## config.mk

```make
export PLATFORM = ihp-sg13g2
export DESIGN_NAME = battery_hud_ctrl
export DESIGN_NICKNAME = d
export VERILOG_FILES = /design/src/rtl/battery_hud_ctrl.sv
export SDC_FILE = /design/constraint.sdc
export NUM_CORES = 1
export LEC_CHECK = 0
export ABC_AREA = 1
export BUFFER_PORTS_ARGS = -buffer_cell sg13g2_buf_2
export CORE_UTILIZATION = 59
export CTS_BUF_LIST = sg13g2_buf_4 sg13g2_buf_8 sg13g2_buf_16
export DETAILED_ROUTE_END_ITERATION = 10
export PLACE_DENSITY = 0.83
export RECOVER_POWER = 50
export SYNTH_ARGS = -nofsm -noshare
export SYNTH_HDL_FRONTEND = slang
export SYNTH_SLANG_ARGS = --single-unit
```

## constraint.sdc

```tcl
create_clock -name vga_clk -period 2.35 [get_ports vga_clk]
set_clock_uncertainty 0.1 [all_clocks]
set_input_delay 0.235 -clock vga_clk [delete_from_list [all_inputs] [get_ports vga_clk]]
set_output_delay 0.235 -clock vga_clk [all_outputs]
set_load 0.05 [all_outputs]
```

## src/rtl/battery_hud_ctrl.sv

```systemverilog
// Battery HUD sprite controller: frame-synchronous energy level, sprite selection,
// empty-state blink and sprite-ROM addressing aligned with the ROM's one-cycle latency.
module battery_hud_ctrl #(
    parameter int SPR_W        = 62,
    parameter int SPR_H        = 22,
    parameter int POS_X        = 560,
    parameter int POS_Y        = 8,
    parameter int LEVEL_MAX    = 15,
    parameter int BLINK_FRAMES = 30
) (
    input  logic        vga_clk,
    input  logic        reset,
    input  logic [9:0]  DrawX,
    input  logic [9:0]  DrawY,
    input  logic        blank,
    input  logic        energy_dec,
    input  logic        energy_refill,
    output logic [10:0] rom_address,
    output logic [1:0]  rom_sel,
    output logic        sprite_on,
    output logic [3:0]  energy,
    output logic        empty
);

    localparam logic [9:0]  X_LO  = 10'(POS_X);
    localparam logic [9:0]  X_HI  = 10'(POS_X + SPR_W - 1);
    localparam logic [9:0]  Y_LO  = 10'(POS_Y);
    localparam logic [9:0]  Y_HI  = 10'(POS_Y + SPR_H - 1);
    localparam logic [10:0] W11   = 11'(SPR_W);
    localparam logic [3:0]  LMAX  = 4'(LEVEL_MAX);
    localparam int          BW    = $clog2(BLINK_FRAMES + 1);
    localparam logic [BW-1:0] BLAST = BW'(BLINK_FRAMES - 1);

    typedef enum logic [1:0] {
        ACTIVE,
        EMPTY_SHOW,
        EMPTY_HIDE
    } state_t;

    state_t        state, state_next;
    logic [BW-1:0] blink_cnt, blink_next;
    logic [3:0]    pending_dec;
    logic          pending_ref;
    logic          origin_q;
    logic          at_origin;
    logic          frame_tick;
    logic          in_win;
    logic [10:0]   dx, dy;
    logic [3:0]    energy_applied;
    logic [1:0]    level_sel;

    assign in_win = (DrawX >= X_LO) && (DrawX <= X_HI) &&
                    (DrawY >= Y_LO) && (DrawY <= Y_HI);

    always_comb begin
        dx          = {1'b0, DrawX - X_LO};
        dy          = {1'b0, DrawY - Y_LO};
        rom_address = '0;
        if (in_win)
            rom_address = dx + dy * W11;
    end

    // origin_q resets high so a reset released at (0,0) does not fire a tick
    assign at_origin  = (DrawX == '0) && (DrawY == '0);
    assign frame_tick = at_origin && !origin_q;

    always_comb begin
        energy_applied = '0;
        if (pending_ref)
            energy_applied = LMAX;
        else if (energy > pending_dec)
            energy_applied = energy - pending_dec;
    end

    always_ff @(posedge vga_clk) begin
        if (reset) begin
            origin_q    <= 1'b1;
            pending_dec <= '0;
            pending_ref <= 1'b0;
            energy      <= LMAX;
        end else begin
            origin_q <= at_origin;
            if (frame_tick) begin
                // events coinciding with the tick belong to the next frame
                pending_dec <= energy_dec ? 4'd1 : 4'd0;
                pending_ref <= energy_refill;
                energy      <= energy_applied;
            end else begin
                if (energy_dec && pending_dec != LMAX)
                    pending_dec <= pending_dec + 4'd1;
                if (energy_refill)
                    pending_ref <= 1'b1;
            end
        end
    end

    always_comb begin
        state_next = state;
        blink_next = blink_cnt;
        if (frame_tick) begin
            case (state)
                ACTIVE: begin
                    blink_next = '0;
                    if (energy_applied == '0)
                        state_next = EMPTY_SHOW;
                end
                EMPTY_SHOW, EMPTY_HIDE: begin
                    if (energy_applied != '0) begin
                        state_next = ACTIVE;
                        blink_next = '0;
                    end else if (blink_cnt == BLAST) begin
                        state_next = (state == EMPTY_SHOW) ? EMPTY_HIDE : EMPTY_SHOW;
                        blink_next = '0;
                    end else begin
                        blink_next = blink_cnt + 1'b1;
                    end
                end
                default: begin
                    state_next = ACTIVE;
                    blink_next = '0;
                end
            endcase
        end
    end

    always_ff @(posedge vga_clk) begin
        if (reset) begin
            state     <= ACTIVE;
            blink_cnt <= '0;
        end else begin
            state     <= state_next;
            blink_cnt <= blink_next;
        end
    end

    always_comb begin
        level_sel = 2'd3;
        if (energy >= 4'd10)
            level_sel = 2'd0;
        else if (energy >= 4'd5)
            level_sel = 2'd1;
        else if (energy >= 4'd1)
            level_sel = 2'd2;
    end

    always_ff @(posedge vga_clk) begin
        if (reset) begin
            sprite_on <= 1'b0;
            rom_sel   <= 2'd0;
        end else begin
            sprite_on <= in_win && blank && (state != EMPTY_HIDE);
            rom_sel   <= level_sel;
        end
    end

    assign empty = (energy == '0);

endmodule
```

; ---- Word-level counts from Yosys, hierarchy flattened
; Index checks and enable logic that the tools add are counted.
[word_totals]
register_bits = 20
latch_bits = 0
mem_bits_rw = 0
mem_bits_ro = 0
inputBits = 25
output_inout_bits = 19
elab_cells = 70
n_memories = 0
[classes]
addsub = 6
n_mul = 1
div_mod_pow = 0
magnitude_cmp = 8
n_eq_ne = 7
n_shift = 0
n_mux = 18
n_bitwise = 0
n_reduce_logical = 21
[op_table]
columns = op, count
row1 = zero test 10 bit, 2
row2 = 2-to-1 mux 4 bit, 4
row3 = 2-to-1 mux 5 bit, 3
row4 = adder 10 x 11 -> 11 bit, 1
row5 = 2-to-1 mux 11 bit, 1
row6 = >= comparator 10 bit (second input constant), 1
row7 = >= comparator 10 x 4 -> 1 bit (second input constant), 1
row8 = <= comparator 10 bit (second input constant), 1
row9 = <= comparator 10 x 5 -> 1 bit (second input constant), 1
row10 = multiplier 10 x 5 -> 10 bit (second input constant), 1
row11 = subtractor 10 bit (second input constant), 1
row12 = subtractor 10 x 4 -> 10 bit (second input constant), 1
row13 = logical AND 1 bit, 8
row14 = zero test 4 bit, 2
row15 = 2-to-1 mux 2 bit, 4
row16 = adder 5 x 1 -> 5 bit (second input constant), 1
row17 = equality test 5 bit (second input constant), 1
row18 = 2-to-1 mux 1 bit, 5
row19 = adder 4 x 1 -> 4 bit (second input constant), 1
row20 = >= comparator 4 x 1 -> 1 bit (second input constant), 1
row21 = >= comparator 4 x 3 -> 1 bit (second input constant), 1
row22 = >= comparator 4 bit (second input constant), 1
row23 = > comparator 4 bit, 1
row24 = inequality test 2 bit (second input constant), 2
row25 = other kinds (13), 15

; ---- Longest topological paths before layout
; Gate-level depths: netlist of the first run.
[depth]
depth_word = 6
mapped_depth = 25

; ---- Least setup slack after synthesis of the first run
; OpenSTA, ideal clock, no wires.
[synth_timing]
path_type = input-to-output
startpoint = input DrawY[3]
endpoint = output rom_address[8]
arrival_time_ps = 1913
required_time_ps = 2015
setup_slack_ps = 102
stages = 15
path_cell_list = buf_16 nor2_2 nand2_2 xnor2_1 xor2_1 xnor2_1 xnor2_1 nand2b_1 nand2_1 nand2b_1 nand3_1 nand2_2 nand2_2 nand2_1 nor2_1
[synth_via]
elab_chain_len = 4
word_cells_on_any_way = 8
[synth_lines]
columns = item, line
row1 = from (decl), 14  ; input logic [9:0] DrawY,
row2 = subtractor 10 x 4 -> 10 bit / >= comparator 10 x 4 -> 1 bit (equally long branches), "57, 53"
row3 = multiplier 10 x 5 -> 10 bit / logical AND 1 bit (equally long branches), "60, 52"
row4 = adder 10 x 11 -> 11 bit / logical AND 1 bit (equally long branches), "60, 53"
row5 = 2-to-1 mux 11 bit *, 59  ; if (in_win)
row6 = to (decl), 18  ; output logic [10:0] rom_address,
; Mark *: on every way between the ends. The rest lies on a longest branch, timed or not.

; ---- Worst setup path in the final report of the first run
[layout_timing]
startpoint = input DrawY[3]
endpoint = output rom_address[9]
; The elaborated chain is that of the path after synthesis.

==> results.sh, run 1 <==
export IMPL_cts_made_buffers=5
export IMPL_status="complete, but fails checks"
export IMPL_place_area_mm2=0.00481
export IMPL_cp_required_ns=2.02
export IMPL_synth_largest_area_cell="dfrbpq_1"
export IMPL_fin_nets=532
export IMPL_synth_area_leaders="dfrbpq_1, nand2_1, xnor2_1"
export IMPL_ys_seq_area_share_pct=23.5
export IMPL_final_area_mm2=0.00543
export IMPL_cts_max_level=2
export IMPL_syn_avg_cell_area_um2=10.9
export IMPL_overflow=0
export IMPL_syn_area_mm2=0.00417
export IMPL_hpwlAfterDp_um=6620
export IMPL_total_power_mw=1.16
export IMPL_clk_latency_ns=0.18
export IMPL_ys_seq_elements=20
export IMPL_rrSetupSlack_ns=0.36
export IMPL_failed_checks="negative setup slack"
export IMPL_crit_start="DrawY[3]"
export IMPL_vias_per_cell=5.36
export IMPL_dr_pass1_iters=4
export IMPL_core_mm2=0.00663
export IMPL_dieArea_mm2=0.0142
export IMPL_synth_most_common_cell="inv_1"
export IMPL_rows=21
export IMPL_clockBufferDepth=2
export IMPL_tightest_slew_ns=0.305
export IMPL_antenna_found_initial=0
export IMPL_max_stage_delay_ns=0.15
export IMPL_max_cap_viol_count=0
export IMPL_leakage_nw=109
export IMPL_drtIter0Drc=143
export IMPL_synthTopCellsByCount="inv_1, nand2_1, nor2_1"
export IMPL_yosys_warnings=1
export IMPL_wl_per_cell_um=17.6
export IMPL_ant_nets=0
export IMPL_critPathKind="input port to output port"
export IMPL_cts_tree="done"
export IMPL_fin_crit_ns=2.46
export IMPL_endpoint_kind="output port"
export IMPL_cp_slowest_cell="nand3_1"
export IMPL_tap_cells=0
export IMPL_path_buf_inv=4
export IMPL_powerDensity_mw_per_mm2=213
export IMPL_drv_fanout=0
export IMPL_max_vdd_ir_drop_mv=1.77
export IMPL_layout_drive_gt1_share_pct=21.2
export IMPL_cp_max_fo=6
export IMPL_cp_top_family="simple AND/OR/NAND/NOR gates"
export IMPL_routed_wl_um=8900
export IMPL_grt_max_degree=9
export IMPL_drc_errors=0
export IMPL_slew_headroom_pct=87.8
export IMPL_cts_clk_slew_worst_paths_ns=0.04
export IMPL_finalWorstSetupSlack_ns=-0.115
export IMPL_crit_arrival_ns=2.13
export IMPL_clockRootBuffer="buf_4"
export IMPL_cts_sinks=20
export IMPL_die_width_um=119
export IMPL_setup_viol=2
export IMPL_ys_flop_type="dfrbpq_1"
export IMPL_synth_distinct_cells=29
export IMPL_hold_start="reset"
export IMPL_port_buffers=43
export IMPL_via_count=2707
export IMPL_finalHoldViolCount=0
export IMPL_grt_use_total_pct=8.13
export IMPL_hold_path_class="input port to flop"
export IMPL_synth_top_area_share_pct=23.5
export IMPL_r2r_start="pending_dec[0]"
export IMPL_ios=44
export IMPL_routabilityCongestion=0.531
export IMPL_period_share_pct=105
export IMPL_die_y_um=119
export IMPL_start_kind="input port"
export IMPL_start_util_pct=62.9
export IMPL_syn_to_final_growth_pct=30.1
export IMPL_cp_common_cell="nand2_2"
export IMPL_slew_violations=0
export IMPL_grt_setup_unrepaired="true"
export IMPL_n_antenna_cell=0
export IMPL_worstPathCellList="buf_16, nor2_2, nand2_2, xnor2_1, buf_2, buf_1, nand3_1, nand3_1, nand3_1, nand2_1, nand2_2, nand2_2, xnor2_1, nand2_2, nand2_2, xor2_1, nand2_2, nand2_2, nand3_1, nand2_1, nor2b_2, buf_8"
export IMPL_grt_pass1_wl_um=13600
export IMPL_fmax_mhz=406
export IMPL_syn_inst=383
export IMPL_first_global_vias=2541
final cells by class:
cell class / count / area (um^2)
Clock buffer: 5 / 72.6
Fill cell: 307 / 1200
Inverter: 65 / 368
Multi-Input combinational cell: 295 / 2910
Sequential cell: 20 / 980
Tie cell: 20 / 145
Timing Repair Buffer: 100 / 954
flip-flops by register name, summed over array words and instances, names as in the netlist:
name,flops
blink_cnt,5
sprite_on,1
rom_sel,2
origin_q,1
state,2
pending_ref,1
energy,4
pending_dec,4
layout by cell type, fill, tap and decap left out, drive strengths merged, types with 8 or more instances in the layout:
| cell | n |
|---|---|
| nand2b | 17 |
| nor3 | 13 |
| xnor2 | 30 |
| nand3 | 23 |
| dfrbpq | 20 |
| o21ai | 12 |
| nand2 | 78 |
| tiehi | 20 |
| inv | 65 |
| a21oi | 33 |
| buf | 105 |
| a22oi | 8 |
| nor2 | 50 |
metal layers:
layer / track usage [%] / vias up / routed length (um)
Metal4: 0 / 0 / 546
Metal5: 0 / - / 0
Metal1: - / 1457 / -
Metal2: 19.9 / 1161 / 4560
Metal3: 13.3 / 89 / 3790
per-stage QoR:
stage	instances	hold slack, ns	utilization, %	setup WS (ns)	setup TNS (ns)
2_1_floorplan	402	0.164	-	0.102	0
3_3_place_gp	465	0.182	72.5	0.00284	0
3_5_place_dp	465	0.195	72.5	-0.0699	-0.134
4_1_cts	490	0.0794	77.1	0.00270	0
5_1_grt	505	0.0786	81.9	-0.288	-0.745
6_report	505	0.0802	81.9	-0.115	-0.218
what timing repair did:
action                     in CTS  in global routing
resized for setup              14                 40
setup buffers                  20                 18
setup endpoints to repair       2                  4
hold buffers                    0                  0
pin swaps                      17                 40
final timing paths:
path	cells past startpoint	to
max	22	rom_address[9]
max reg2reg	15	blink_cnt[2]
min reg2reg	2	blink_cnt[0]
min	2	pending_dec[0]
cell families (layout without fill, tap and decap cells):
family / Yosys count / after routing / share of synthesized area, %
other: 1 / 20 / 0.174
AO/OA/AOI/OAI: 55 / 55 / 12.6
XOR/XNOR: 36 / 36 / 12.5
buffers and inverters: 67 / 170 / 9.91
AND/OR/NAND/NOR: 204 / 204 / 41.3
flip-flops: 20 / 20 / 23.5
power by group:
group	switching [mW]	internal, mW
combinational	0.311	0.242
clock	0.0695	0.0780
sequential	0.00234	0.454
No activity file was read; power rests on OpenSTA's default activity.
==> run 2: changes to the inputs <==
Settings changed: TNS_END_PERCENT from default to 20.
==> results.sh, run 2 (synthesized netlist as in run 1, its figures left out) <==
export IMPL_status="complete, but fails checks"
export IMPL_failed_checks="negative setup slack"
export IMPL_most_common_layout_cells="buf_1, inv_1, nor2_1"
export IMPL_ios=44
export IMPL_start_util_pct=62.9
export IMPL_core_mm2=0.00663
export IMPL_max_cap_viol_count=0
export IMPL_n_antenna_cell=0
export IMPL_hpwlAfterDp_um=6620
export IMPL_setup_tns_ns=-0.238
export IMPL_overflow=0
export IMPL_routed_wl_um=8780
export IMPL_worstPathCellList="buf_16, nor2_2, nand2_2, xnor2_1, buf_2, buf_1, nand3_1, nand3_1, nand3_1, nand2_1, nand2_2, nand2_2, xnor2_1, nand2_2, nand2_2, xor2_1, nand2_2, nand2_2, nand3_1, nand2_1, nor2b_2, buf_8"
export IMPL_cp_common_cell="nand2_2"
export IMPL_dp_slack_ns=-0.0699
export IMPL_port_buffers=43
export IMPL_multi_input_area_mm2=0.00289
export IMPL_powerDensity_mw_per_mm2=213
export IMPL_largest_register="blink_cnt"
export IMPL_cp_slowest_cell="nand3_1"
export IMPL_wl_metal4_um=467
export IMPL_rows=21
export IMPL_finalWorstSetupSlack_ns=-0.125
export IMPL_seq_area_um2=980
export IMPL_start_kind="input port"
export IMPL_min_path_cells=2
export IMPL_period_share_pct=105
export IMPL_clk_latency_ns=0.18
export IMPL_dr_max_layer_used="Metal4"
export IMPL_max_vdd_ir_drop_mv=1.78
export IMPL_slew_violations=0
export IMPL_die_y_um=119
export IMPL_endpoint_kind="output port"
export IMPL_routabilityCongestion=0.531
export IMPL_via_count=2709
export IMPL_crit_arrival_ns=2.14
export IMPL_fin_crit_ns=2.47
export IMPL_cts_max_level=2
export IMPL_cp_depth=22
export IMPL_tightest_slew_ns=0.302
export IMPL_syn_to_final_growth_pct=29.1
export IMPL_cts_made_buffers=5
export IMPL_fmax_mhz=404
export IMPL_fin_util_pct=81.3
export IMPL_leakage_nw=110
export IMPL_drtIter0Drc=135
export IMPL_drv_fanout=0
export IMPL_setup_viol=3
export IMPL_fin_nets=531
export IMPL_cp_required_ns=2.02
export IMPL_die_width_um=119
export IMPL_tap_cells=0
export IMPL_dieArea_mm2=0.0142
export IMPL_reg_top3="blink_cnt (5), energy (4), pending_dec (4)"
export IMPL_cts_tree="done"
export IMPL_grt_use_total_pct=8.13
export IMPL_layout_drive_gt1_share_pct=20.4
export IMPL_hold_slack_ns=0.0803
export IMPL_vias_per_cell=5.38
export IMPL_largest_register_ffs=5
export IMPL_hold_path_class="input port to flop"
export IMPL_metal3_length_um=3760
export IMPL_grt_max_degree=9
export IMPL_critPathKind="input port to output port"
export IMPL_final_cells=504
export IMPL_drc_errors=0
export IMPL_postCtsHoldBufs=0
export IMPL_antenna_found_initial=0
export IMPL_cts_clk_slew_worst_paths_ns=0.04
export IMPL_ant_nets=0
export IMPL_clockRootBuffer="buf_4"
export IMPL_slew_headroom_pct=87.9
export IMPL_clockBufferDepth=2
export IMPL_layout_cells_most_common="buf_1"
export IMPL_first_global_vias=2541
export IMPL_grt_setup_unrepaired="true"
export IMPL_grt_pass1_wl_um=13600
export IMPL_finalHoldViolCount=0
export IMPL_r2r_cells=15
export IMPL_dp_cells=465
export IMPL_max_stage_delay_ns=0.15
export IMPL_dr_pass1_iters=4
export IMPL_cts_sinks=20
export IMPL_path_buf_inv=4
export IMPL_cp_top_family="simple AND/OR/NAND/NOR gates"
export IMPL_fillers=309
export IMPL_drt_metal2_wl_um=4550
export IMPL_cp_max_fo=6
export IMPL_wl_per_cell_um=17.4
[run 2: cell types whose count changed in the layout (fill, tap and decap cells not counted)]
cell / delta
buf_4: +2
a21oi_2: -1
nor2_1: +3
nor2_2: -3
buf_1: -1
buf_8: -2
a21oi_1: +1
[run 2: area by class of cell]
type | instances | area share, %
multi-input cells | 295 | 53.7
flip-flops and latches | 20 | 18.2
repair buffers | 99 | 17.2
inverters | 65 | 6.84
tie cells | 20 | 2.69
clock buffers | 5 | 1.35
[run 2: stage by stage]
step           instance area (um^2)  total power [mW]
3_3_place_gp                   4810             0.894
5_1_grt                        5390              1.23
3_5_place_dp                   4810             0.912
6_report                       5390              1.15
2_1_floorplan                  4310             0.829
4_1_cts                        5110              1.09
[run 2: timing repair]
item | CTS | global route
pin swaps | 17 | 37
gates cloned | 0 | 0
setup endpoints to repair | 2 | 4
setup buffers | 20 | 16
resized for setup | 14 | 34
[run 2: path summary, 6_finish.rpt]
check / start / endpoint / slack (ns)
setup / recovery: DrawY[3] / rom_address[9] / -0.12
hold / removal: reset / pending_dec[0] / 0.08
setup reg to reg: pending_dec[0] / blink_cnt[2] / 0.36
hold reg to reg: blink_cnt[0] / blink_cnt[0] / 0.21
[run 2: where the power goes]
group | internal, mW | switching (mW)
combinational | 0.240 | 0.303
clock | 0.0780 | 0.0695
sequential | 0.454 | 0.00234
total | 0.773 | 0.375
[run 2: per-layer routing]
layer / global-route usage (%) / vias to the layer above
Metal1: - / 1455
Metal2: 19.9 / 1168
Metal3: 13.3 / 86
Metal4: 0 / 0
Metal5: 0 / -
[run 2: worst register-to-register path, stage by stage, from the launching register on]
cell      delay, ns
dfrbpq_1       0.21
inv_1          0.05
nor2_1         0.11
nor2_1         0.08
a21oi_1        0.12
nor2_1         0.06
a21oi_1        0.09
a21oi_1        0.12
a21oi_1        0.12
and4_1         0.18
nand2b_1       0.09
o21ai_1        0.12
a21oi_1        0.14
inv_1          0.07
nand2_1        0.11
nor3_1         0.09
